**src/rtl/cmd_run_ctrl_pkg.sv**
```systemverilog
// Shared constants for the command-run controller, UART and status blocks:
// controller state encoding, ASCII command characters, default response bytes.
package cmd_run_ctrl_pkg;

  typedef enum logic [2:0] {
    IDLE,
    GADR,
    GEND,
    QEND,
    ERR,
    RESP
  } run_state_t;

  localparam logic [7:0] CHR_CR   = 8'h0D;
  localparam logic [7:0] CHR_LF   = 8'h0A;
  localparam logic [7:0] CHR_G_LO = 8'h67;
  localparam logic [7:0] CHR_G_UP = 8'h47;
  localparam logic [7:0] CHR_Q_LO = 8'h71;
  localparam logic [7:0] CHR_Q_UP = 8'h51;

  localparam logic [7:0] ACK_CHR_DEF = 8'h4B;
  localparam logic [7:0] NAK_CHR_DEF = 8'h3F;

  localparam logic [3:0] ADR_DIGITS = 4'd8;

endpackage

```
**src/rtl/cmd_run_ctrl_hex_ascii_dec.sv**
```systemverilog
// Combinational ASCII hex digit decoder: 0-9, a-f, A-F to a nibble.
module hex_ascii_dec (
  input  logic [7:0] chr,
  output logic [3:0] nibble,
  output logic       is_hex
);

  always_comb begin
    nibble = '0;
    is_hex = 1'b0;
    if (chr >= 8'h30 && chr <= 8'h39) begin
      nibble = chr[3:0];
      is_hex = 1'b1;
    end else if ((chr >= 8'h61 && chr <= 8'h66) || (chr >= 8'h41 && chr <= 8'h46)) begin
      // low nibble of 'a'/'A' is 1, so +9 maps it to 10
      nibble = chr[3:0] + 4'd9;
      is_hex = 1'b1;
    end
  end

endmodule

```
**src/rtl/cmd_run_ctrl.sv**
```systemverilog
// Parses "g<8 hex digits>CR" (start CPU) and "qCR" (quit) from the UART byte
// stream, pulses the status block and returns a one-byte ACK/NAK response.
module cmd_run_ctrl
  import cmd_run_ctrl_pkg::*;
#(
  parameter logic [7:0] ACK_CHR = ACK_CHR_DEF,
  parameter logic [7:0] NAK_CHR = NAK_CHR_DEF
) (
  input  logic        clk,
  input  logic        rst_n,
  input  logic [7:0]  rx_data,
  input  logic        rx_vld,
  input  logic        cpu_running,
  output logic        cpu_start,
  output logic [29:0] start_adr,
  output logic        quit_cmd,
  output logic [7:0]  tx_data,
  output logic        tx_req,
  input  logic        tx_ack
);

  run_state_t  state_q, state_d;
  logic [31:0] acc_q, acc_d;
  logic [3:0]  cnt_q, cnt_d;
  logic [29:0] adr_q, adr_d;
  logic        start_q, start_d;
  logic        quit_q, quit_d;
  logic        req_q, req_d;
  logic [7:0]  data_q, data_d;

  logic [3:0]  nibble;
  logic        is_hex;
  logic        is_cr;

  hex_ascii_dec u_hex_dec (
    .chr    (rx_data),
    .nibble (nibble),
    .is_hex (is_hex)
  );

  assign is_cr = (rx_data == CHR_CR);

  always_ff @(posedge clk or negedge rst_n) begin
    if (!rst_n) begin
      state_q <= IDLE;
      acc_q   <= '0;
      cnt_q   <= '0;
      adr_q   <= '0;
      start_q <= 1'b0;
      quit_q  <= 1'b0;
      req_q   <= 1'b0;
      data_q  <= '0;
    end else begin
      state_q <= state_d;
      acc_q   <= acc_d;
      cnt_q   <= cnt_d;
      adr_q   <= adr_d;
      start_q <= start_d;
      quit_q  <= quit_d;
      req_q   <= req_d;
      data_q  <= data_d;
    end
  end

  always_comb begin
    state_d = state_q;
    acc_d   = acc_q;
    cnt_d   = cnt_q;
    adr_d   = adr_q;
    start_d = 1'b0;
    quit_d  = 1'b0;
    req_d   = req_q;
    data_d  = data_q;
    case (state_q)
      IDLE: if (rx_vld) begin
        if (rx_data == CHR_G_LO || rx_data == CHR_G_UP) begin
          state_d = GADR;
          acc_d   = '0;
          cnt_d   = '0;
        end else if (rx_data == CHR_Q_LO || rx_data == CHR_Q_UP) begin
          state_d = QEND;
        end else if (!is_cr && rx_data != CHR_LF) begin
          state_d = ERR;
        end
      end
      GADR: if (rx_vld) begin
        if (is_hex) begin
          acc_d = {acc_q[27:0], nibble};
          cnt_d = cnt_q + 4'd1;
          if (cnt_q == ADR_DIGITS - 4'd1) state_d = GEND;
        end else if (is_cr) begin
          // early CR both errors and terminates, so answer NAK without waiting in ERR
          state_d = RESP;
          req_d   = 1'b1;
          data_d  = NAK_CHR;
        end else begin
          state_d = ERR;
        end
      end
      GEND: if (rx_vld) begin
        if (is_cr) begin
          state_d = RESP;
          req_d   = 1'b1;
          if (acc_q[1:0] == 2'b00 && !cpu_running) begin
            start_d = 1'b1;
            adr_d   = acc_q[31:2];
            data_d  = ACK_CHR;
          end else begin
            data_d  = NAK_CHR;
          end
        end else begin
          state_d = ERR;
        end
      end
      QEND: if (rx_vld) begin
        if (is_cr) begin
          state_d = RESP;
          quit_d  = 1'b1;
          req_d   = 1'b1;
          data_d  = ACK_CHR;
        end else begin
          state_d = ERR;
        end
      end
      ERR: if (rx_vld && is_cr) begin
        state_d = RESP;
        req_d   = 1'b1;
        data_d  = NAK_CHR;
      end
      RESP: if (tx_ack) begin
        state_d = IDLE;
        req_d   = 1'b0;
      end
      default: state_d = IDLE;
    endcase
  end

  assign cpu_start = start_q;
  assign quit_cmd  = quit_q;
  assign start_adr = adr_q;
  assign tx_req    = req_q;
  assign tx_data   = data_q;

endmodule

```
**config.mk**
```make
export PLATFORM = ihp-sg13g2
export DESIGN_NAME = cmd_run_ctrl
export DESIGN_NICKNAME = d
export VERILOG_FILES = /design/src/rtl/cmd_run_ctrl_pkg.sv /design/src/rtl/cmd_run_ctrl_hex_ascii_dec.sv /design/src/rtl/cmd_run_ctrl.sv
export SDC_FILE = /design/constraint.sdc
export NUM_CORES = 1
export LEC_CHECK = 0
export ABC_AREA = 1
export BUFFER_PORTS_ARGS = -buffer_cell sg13g2_buf_4
export CAP_MARGIN = 0
export CELL_PAD_IN_SITES_DETAIL_PLACEMENT = 0
export CELL_PAD_IN_SITES_GLOBAL_PLACEMENT = 2
export CORE_MARGIN = 35
export CORE_UTILIZATION = 40
export DETAILED_ROUTE_END_ITERATION = 16
export GPL_ROUTABILITY_DRIVEN = 0
export PLACE_DENSITY_LB_ADDON = 0.1
export SETUP_SLACK_MARGIN = 0.1
export SYNTH_ARGS = -nofsm -noshare
export SYNTH_HDL_FRONTEND = slang
export SYNTH_HIERARCHICAL = 1
export SYNTH_SLANG_ARGS = --single-unit
```
**constraint.sdc**
```tcl
create_clock -name clk -period 1.81 [get_ports clk]
set_input_delay 0.2715 -clock clk [delete_from_list [all_inputs] [get_ports clk]]
set_output_delay 0.2715 -clock clk [all_outputs]
set_load 0.01 [all_outputs]
```
==> Yosys cells after proc, flatten, opt, wreduce, memory -nomap -nowiden <==
Cells that the tools add are included.
{ "word_totals": {"ramBits": 0, "in_bits": 13, "mem_bits_ro": 0, "register_bits": 80, "latchBits": 0, "memories": 0} }
{ "op_classes": {"div_mod_pow": 0, "add_sub_neg": 2, "mul": 0, "mux": 50, "shifts": 0, "bitwise_logic": 0, "reduce_logical": 22, "order_cmp": 6, "n_eq_ne": 27} }
{ "op_table": {"columns": ["cell", "n"], "rows": [
  ["$mux W32", 4],
  ["$mux W8", 8],
  ["$pmux W32 S2", 1],
  ["$eq A8 B7 Y1 const B", 4],
  ["$pmux W8 S4", 1],
  ["$mux W3", 10],
  ["$mux W4", 6],
  ["$ne A2 B2 Y1 const B", 12],
  ["$ge A8 B7 Y1 const B", 2],
  ["$le A8 B7 Y1 const B", 2],
  ["$mux W1", 16],
  ["$pmux W3 S5", 1],
  ["$reduce_and A9 Y1", 1],
  ["$eq A8 B4 Y1 const B", 1],
  ["$ge A8 B6 Y1 const B", 1],
  ["$le A8 B6 Y1 const B", 1],
  ["$ne A8 B4 Y1 const B", 1],
  ["$pmux W4 S2", 1],
  ["$reduce_bool A4 Y1", 2],
  ["$mux W7", 1],
  ["$reduce_and A7 Y1", 1],
  ["$eq A3 B2 Y1 const B", 2],
  ["$eq A3 B3 Y1 const B", 2],
  ["$logic_and A1 B1 Y1", 6],
  ["other kinds (17)", 20]
]} }

==> Logic depth before layout (Yosys ltp) <==
Gate-level depths: netlist of the first run.
{ "depth": {"ltp_word": 8, "mapped_depth": 14, "ltp_nobuf": 14} }

==> By module <==
The synthesis of the first run kept the hierarchy.
{ "by_module_without_submodules": {"columns": ["mod", "instances", "cells_each", "area_per_inst_um2", "seq_area_each_um2"], "rows": [
  ["cmd_run_ctrl", 1, 359, 6031.1, 3674.2],
  ["hex_ascii_dec", 1, 31, 283.0, 0.0]
]} }

==> Worst setup path before layout of the first run <==
Ideal clock, no wire load.
{ "synth_timing": {"path_kind": "input port to flip-flop", "start": "input rx_data[2]", "end": "register acc_q[10]", "cell_stages": 13, "setup_time_ns": 0.128, "n_path_buf": 2, "arrival_time_ns": 1.114, "slack_ns": 0.568, "required_time_ns": 1.682, "cell_sequence": "nor2_2 -> nand2_1 -> nand2_2 -> nand2_2 -> o21ai_1 -> nand2_1 -> inv_1 -> a21oi_1 -> nand2_1 -> buf_4 -> buf_4 -> nand2_1 -> o21ai_1"} }
{ "synth_between": {"elab_chain_len": 7, "word_cells_on_any_way": 18, "classes_between": "order compare: 6; eq/ne: 4; mux: 2; reduce/logical: 6"} }
{ "synth_lines": {"columns": ["item", "line_no", "source"], "rows": [
  ["start: declaration", "cmd_run_ctrl.sv:11", "input logic [7:0] rx_data,"],
  ["$ge A8 B7 Y1 / $le A8 B7 Y1 (equally long branches)", "cmd_run_ctrl_hex_ascii_dec.sv:14", "end else if ((chr >= 8'h61 && chr <= 8'h66) || (chr >= 8'h41 && chr <= 8'h46)) begin"],
  ["$logic_and A1 B1 Y1", "cmd_run_ctrl_hex_ascii_dec.sv:14", null],
  ["$logic_or A1 B1 Y1", "cmd_run_ctrl_hex_ascii_dec.sv:14", null],
  ["$mux W1", "cmd_run_ctrl_hex_ascii_dec.sv:14", null],
  ["$mux W1 *", "cmd_run_ctrl_hex_ascii_dec.sv:11", "if (chr >= 8'h30 && chr <= 8'h39) begin"],
  ["named net is_hex", "cmd_run_ctrl.sv:32", "logic is_hex;"],
  ["$ne A2 B2 Y1 (no source line) *", null, null],
  ["$reduce_and A5 Y1 (no source line) *", null, null],
  ["end signal: assignment", "cmd_run_ctrl.sv:46", "acc_q <= '0;"],
  ["end signal: assignment", "cmd_run_ctrl.sv:55", "acc_q <= acc_d;"],
  ["end: declaration", "cmd_run_ctrl.sv:23", "logic [31:0] acc_q, acc_d;"]
]} }
The timed path passes the listed nets; every way through them passes the cells marked *.
A chain may end at the register's enable or synchronous reset.

==> Worst setup path in the final report of the first run <==
{ "layout_timing": {"start": "register state_q[1]", "end": "register adr_q[14], in the netlist start_adr[14]"} }
{ "layout_between": {"elab_chain_len": 2} }
{ "layout_lines": {"columns": ["item", "line_no", "source"], "rows": [
  ["start: declaration", "cmd_run_ctrl.sv:22", "run_state_t state_q, state_d;"],
  ["start signal: assignment", "cmd_run_ctrl.sv:54", "state_q <= state_d;"],
  ["$eq A3 B2 Y1", "cmd_run_ctrl.sv:74", "case (state_q)"],
  ["$reduce_and A4 Y1 (no source line)", null, null],
  ["end signal: assignment", "cmd_run_ctrl.sv:57", "adr_q <= adr_d;"],
  ["end: declaration", "cmd_run_ctrl.sv:25", "logic [29:0] adr_q, adr_d;"]
]} }
No other way between the ends.

==> flow_summary_export.csv, run 1 <==
group,metric,value,unit
status,status,"finished with violations",
status,violations,"fanout limit",
pwr,internal_power,3.18,mW
yosys,syn_nets,403,
place,place_hpwl,9670,um
cts,clock_latency,330,ps
setup_path,critPathArrivalTime,1480,ps
pwr,p_total,3.92,mW
cts,ctsResizeCount,0,
finish,finalNetCount,494,
cts,cts_buffers,17,
yosys,synthDistinctLibCells,27,
setup_path,path_class,"flop to flop",
floorplanning,fp.dieH,196,um
sta,fmax,785,MHz
global_routing,track_usage,0.0436,
sta,hold_viol,0,
cts,cts.reportedPaths.clkPinSlew,30,ps
worst_hold_path,hold_class,"primary input to async pin",
sta,final.min_clock_period,1270,ps
yosys,ys_ff_latch,75,
setup_path,crit_fanout,8,
pwr,power.density,520,mW/mm^2
sta,fin_skew,4.40,ps
drt,drt_wl_total,12100,um
pwr,irDropWorstVdd,18.4,mV
yosys,yosysWarningCount,4,
drt,via_per_inst,5.57,
finish,antenna_cells,0,
finish,regArea,0.00367,sq mm
pwr,clkPwrFrac,0.282,
sta,post-route-period-util,0.704,
global_routing,grt_pass1_wl,19100,um
cts,cts_hold_buf,0,
setup_path,cp-end-kind,"flop",
finish,syn_to_final_growth,19.3,%
pwr,pwr-share-comb,0.105,
place,place.port_buffers,52,
cts,postCtsSetupRepairBufs,0,
floorplanning,nWellTaps,0,
cts,htree_levels,4,
drt,first_iter_violations,81,
sta,grt_setup_unrepaired,"no",
finish,multi_input_area,0.00208,sq mm
global_routing,grt_max_degree,17,
floorplanning,rows,32,
finish,drive_gt1_frac,0.190,
cts,cts_tree,"built",
pwr,switching_share,0.187,
global_routing,antenna_found_initial,0,
sta,tns,0,ps
global_routing,grt-ovfl-total,0,
setup_path,startpoint_type,"flop",
cts,cts_sinks,75,
yosys,syn_inst,390,
sta,finalSetupViolCount,0,
pwr,power_switching,0.733,mW
pwr,power_frac_seq,0.613,
finish,nFillCells,886,
drt,wl_per_cell,25.0,um
yosys,avgSynthCellArea,16.2,sq um
drt,drcViolationCount,0,
global_routing,grt_pass1_vias,2903,
floorplanning,fp.dieW,196,um
cts,clock_path_buffers,2,
yosys,seq_area_frac_synth,0.582,
sta,setup_slack,536,ps
drt,vias,2695,
yosys,syn_area,0.00631,sq mm
sta,slew_headroom,0.897,
sta,tightest_slew,258,ps
drt,ant_nets,0,
job,drv_cap,0,
setup_path,required,2010,ps
drt,dr.pass1.iters,4,
sta,timing.hold.ws,128,ps
sta,slew_violations,0,
floorplanning,initial_core_util,0.417,
floorplanning,die_area,0.0383,sq mm
cts,clock-root-buffer,"buf_4",
floorplanning,core-area,0.0152,sq mm
pwr,p_leak,517,nW
floorplanning,ios,54,
sta,drv_fanout,1,
place,place_ws,273,ps
-- area by class of cell --
type / instances / share of cell area
inverter: 57 / 0.0429
multi-input combinational: 239 / 0.276
timing repair buffer: 90 / 0.137
clock buffer: 17 / 0.0520
tie: 1 / 0.000963
sequential: 75 / 0.488
clock inverter: 5 / 0.00361
-- sequential cells by signal (all words and copies together), names as in the netlist --
name       count
acc_q         32
cnt_q          4
cpu_start      1
quit_cmd       1
start_adr     30
state_q        3
tx_data        3
tx_req         1
-- Yosys cell counts, drive strengths merged --
library cell / number / area (sq um)
nand4: 1 / 10.9
nor3: 9 / 96.2
a22oi: 1 / 10.8
a21oi: 6 / 54.4
nor2b: 3 / 30.8
o21ai: 69 / 626
mux2: 6 / 109
nand3b: 1 / 12.7
nand3: 9 / 81.6
tielo: 1 / 7.26
or2: 2 / 18.1
inv: 57 / 323
nor2: 24 / 200
buf: 18 / 229
and2: 2 / 18.1
nand2: 104 / 784
xor2: 2 / 29.0
dfrbpq: 75 / 3670
-- power groups by stage --
stage	Clock [mW]	Combinational [mW]	Sequential (mW)
2_1_floorplan	0	0.281	2.41
6_report	1.10	0.411	2.40
4_1_cts	1.14	0.421	2.40
3_5_place_dp	0	0.418	2.43
5_1_grt	1.20	0.469	2.41
3_3_place_gp	0	0.420	2.42
-- per-stage QoR --
stage                util  instances  area [sq um]
global route        0.497        484          7540
detailed placement  0.470        462          7120
global placement    0.470        462          7120
CTS                 0.497        484          7540
floorplan               -        390          6310
finish              0.497        484          7540
-- layer usage --
metal   global-route usage  vias up  routed length [um]
Metal2               0.104     1213                6520
Metal5                   0        -                   0
Metal1                   -     1468                   -
Metal4                   0        0                  83
Metal3              0.0738       14                5480
-- worst paths after layout --
path                            cells after the start             to         start  slack [ps]
worst max-delay path                                8  start_adr[14]    state_q[1]         540
worst min-delay path                                1      acc_q[15]         rst_n         130
worst max register to register                      8  start_adr[14]    state_q[1]         540
worst min register to register                      2   start_adr[2]  start_adr[2]         290
max in group asynchronous                           3      acc_q[28]         rst_n        1160
min in group clk                                    3       quit_cmd        rx_vld         180
-- critical path, cell delays in order (launching register included) --
cell      delay [ps]
dfrbpq_1         230
inv_1             90
nor2_1           100
and2_1           120
and2_1            90
nand2_2           70
buf_1            170
buf_1            170
o21ai_1          100
-- cells in the final DEF (no fill, tap or decap), drive strengths merged --
cell type,n
nand3b,1
inv,62
o21ai,69
dfrbpq,75
and2,2
mux2,6
buf,107
nand2,104
nor2b,3
nand3,9
tielo,1
nand4,1
or2,2
a21oi,6
xor2,2
nor2,24
nor3,9
a22oi,1
-- cell families after synthesis --
kind of cell,synth area share
buf+inv,0.0874
mux,0.0172
flops,0.582
other cells,0.00115
xor+xnor,0.00460
compound gates,0.109
simple gates,0.198
(Power assumes the default switching activity.)
==> inputs of run 2 (changes only) <==
--- a/config.mk
+++ b/config.mk
@@ -5,13 +5,13 @@
 export SDC_FILE = /design/constraint.sdc
 export NUM_CORES = 1
 export LEC_CHECK = 0
-export ABC_AREA = 1
+export ABC_AREA = 0
 export BUFFER_PORTS_ARGS = -buffer_cell sg13g2_buf_4
 export CAP_MARGIN = 0
 export CELL_PAD_IN_SITES_DETAIL_PLACEMENT = 0
 export CELL_PAD_IN_SITES_GLOBAL_PLACEMENT = 2
 export CORE_MARGIN = 35
-export CORE_UTILIZATION = 40
+export CORE_UTILIZATION = 39
 export DETAILED_ROUTE_END_ITERATION = 16
 export GPL_ROUTABILITY_DRIVEN = 0
 export PLACE_DENSITY_LB_ADDON = 0.1
==> constraint.sdc (replaced) <==
create_clock -name clk -period 1.3 [get_ports clk]
set_input_delay 0.195 -clock clk [delete_from_list [all_inputs] [get_ports clk]]
set_output_delay 0.195 -clock clk [all_outputs]
set_load 0.01 [all_outputs]
==> run 2 against run 1 <==
  * The flow still finishes with violations (fanout limit)
  * Power rose by 36%
  * Fmax rose by 10%
  * Die area fell by 0.98%
  * Core utilization rose by 2.5 points
  * Sequential power rose by 35%
  * Clock power rose by 39%
  * Final cell count fell by 9.9%
  * Critical endpoint is now acc_q[7]
==> flow_summary_export.csv, run 2 <==
group,metric,value,unit
status,status,"finished with violations",
status,violations,"fanout limit",
sta,tightest_slew,227,ps
setup_path,startpoint_type,"flop",
setup_path,max_stage_delay,180,ps
cts,htree_levels,4,
global_routing,grt_pass1_wl,18400,um
cts,cts_hold_buf,0,
cts,clock-root-buffer,"buf_4",
finish,drive_gt1_frac,0.257,
yosys,syn_area,0.00606,sq mm
place,place_ws,-63.4,ps
setup_path,cpMaxStageDelayCell,"dfrbpq_1",
sta,fmax,866,MHz
drt,metal2Wirelength,6320,um
setup_path,critPathArrivalTime,1370,ps
setup_path,startpoint,"state_q[2]",
sta,tns,0,ps
yosys,avgSynthCellArea,19.9,sq um
yosys,synth.mux.area_fraction,0.0988,
yosys,synth-simple-area-share,0.107,
pwr,internal_power,4.39,mW
floorplanning,fp.dieW,195,um
floorplanning,core-area,0.0150,sq mm
yosys,synthFlopType,"dfrbpq_1",
sta,grt_setup_unrepaired,"yes",
place,dp_cells,410,
sta,timing.hold.ws,77.0,ps
setup_path,timing.rr.start,"state_q[2]",
finish,finalNetCount,446,
yosys,synth_comb_area_leader,"compound AO/OA/AOI/OAI gates",
sta,slew_headroom,0.910,
yosys,ys_ff_latch,75,
sta,hold_viol,0,
yosys,synth_compound_area_frac,0.109,
yosys,synth_largest_area_cell,"dfrbpq_1",
drt,drcViolationCount,0,
sta,setup_slack,145,ps
sta,post-route-period-util,0.888,
pwr,switching_share,0.173,
global_routing,track_usage,0.0423,
yosys,yosys.area.top_type_share,0.606,
setup_path,crit_buf_inv,3,
floorplanning,nWellTaps,0,
drt,wl_per_cell,26.6,um
yosys,synth.most_common_cell,"dfrbpq_1",
sta,final.min_clock_period,1150,ps
finish,fin_util,0.523,
global_routing,antenna_found_initial,0,
setup_path,reg2reg_to,"acc_q[7]",
yosys,synthTopCellsByCount,"75 x dfrbpq_1, 44 x inv_1, 36 x a22oi_1, 33 x mux2_1, 20 x o21ai_1",
floorplanning,initial_core_util,0.403,
cts,clock_path_buffers,2,
cts,clock_latency,330,ps
pwr,clkPwrFrac,0.288,
sta,fin_skew,6.81,ps
drt,dr.pass1.iters,4,
cts,cts.reportedPaths.clkPinSlew,30,ps
job,drv_cap,0,
yosys,synthDistinctLibCells,33,
finish,antenna_cells,0,
drt,drt_wl_total,11600,um
global_routing,grt_pass1_vias,2747,
pwr,p_total,5.31,mW
sta,finalSetupViolCount,0,
cts,cts_tree,"built",
setup_path,rr_worst_depth,8,
drt,wl_metal3,5220,um
floorplanning,rows,32,
yosys,yosysWarningCount,4,
finish,postLayoutCellArea,0.00786,sq mm
sta,drv_fanout,1,
yosys,yosys-top-cells-area,"dfrbpq_1 61%, mux2_1 9.9%, a22oi_1 6.4%",
place,postPlaceCellArea,0.00736,sq mm
pwr,power.density,676,mW/mm^2
global_routing,grt_max_degree,17,
drt,via_per_inst,5.79,
pwr,p_leak,506,nW
finish,layout.cells.non_filler,436,
setup_path,cp-endpoint,"acc_q[7]",
finish,top_register,"acc_q",
drt,ant_nets,0,
setup_path,required,1510,ps
drt,wl_metal4,44,um
pwr,power_frac_seq,0.611,
setup_path,cp-end-kind,"flop",
finish,layout_common_cells,"75 x dfrbpq_1, 62 x buf_4, 48 x inv_1, 46 x buf_1, 36 x a22oi_1",
finish,syn_to_final_growth,29.6,%
worst_hold_path,hold_class,"primary input to async pin",
place,place_hpwl,9290,um
floorplanning,ios,54,
setup_path,path_cells,"or3_1, nor4_2, and3_1, o21ai_1, buf_4, buf_2, a22oi_1, inv_1",
yosys,seq_area_frac_synth,0.606,
setup_path,rrSetupSlack,150,ps
setup_path,crit_fanout,5,
pwr,power_switching,0.918,mW
finish,largest_reg_flops,32,
setup_path,cp_num_cells,8,
cts,cts_buffers,17,
sta,slew_violations,0,
setup_path,critical-path-top-delay-family,"simple AND/OR/NAND/NOR gates",
finish,mostFrequentLayoutCell,"dfrbpq_1",
setup_path,path_class,"flop to flop",
pwr,pwr-share-comb,0.101,
yosys,synth_xor_area_frac,0.00240,
pwr,irDropWorstVdd,6.24,mV
place,place.port_buffers,52,
cts,cts_sinks,75,
drt,vias,2523,
floorplanning,die_area,0.0379,sq mm
global_routing,grt-ovfl-total,0,
floorplanning,fp.dieH,195,um
yosys,syn_nets,318,
yosys,syn_inst,305,
drt,first_iter_violations,103,
run 2: cells by family (layout without fill, tap and decap cells):
family                    Yosys count  in the layout
AOI/OAI and AO/OA                  65             65
xor gates and xnor gates            1              1
buffers and inverters              64            195
DFF                                75             75
muxes                              33             33
other                               1              1
and+or+nand+nor                    66             66
run 2: area by class of cell:
cell class,count,area [sq um]
fillers,830,7180
flip-flops and latches,75,3670
multi-input cells,165,1950
repair buffers,129,1560
clock buffers,17,392
inverters,44,241
clock inverters,5,27.2
tie cells,1,7.26
run 2: worst register-to-register path, stage by stage, from the launching register on:
cell and delay, ps:
dfrbpq_1 180, or3_1 180, nor4_2 110, and3_1 140, o21ai_1 80, buf_4 110, buf_2 100, a22oi_1 90
inv_1 40
run 2: power by group through the flow:
| stage | combinational [mW] | sequential [mW] | clock (mW) |
|---|---|---|---|
| after floorplan | 0.281 | 3.27 | 0 |
| after global placement | 0.512 | 3.27 | 0 |
| after detailed placement | 0.506 | 3.27 | 0 |
| after CTS | 0.509 | 3.24 | 1.57 |
| after global routing | 0.605 | 3.25 | 1.66 |
| final | 0.537 | 3.24 | 1.53 |
run 2: what timing repair did:
action,in CTS,in global routing
endpoints found under the hold margin,0,0
setup buffers,0,4
cloned,0,0
pin swaps,2,15
setup endpoints to repair,35,71
gates resized for setup,1,11
run 2: worst min path at each step:
stage                           from      endpoint  slack, ps  depth (start not counted)
after floorplan             cnt_q[2]      cnt_q[2]        270                          1
after global placement    tx_data[6]    tx_data[6]        280                          2
after detailed placement  tx_data[6]    tx_data[6]        290                          2
after CTS                      rst_n  start_adr[6]         70                          1
after global routing           rst_n  start_adr[6]         50                          1
final                          rst_n  start_adr[6]         80                          1
run 2: layer usage:
layer   track usage  share of wire
Metal4            0         0.0038
Metal5            0              0
Metal3       0.0696           0.45
Metal2        0.103           0.55
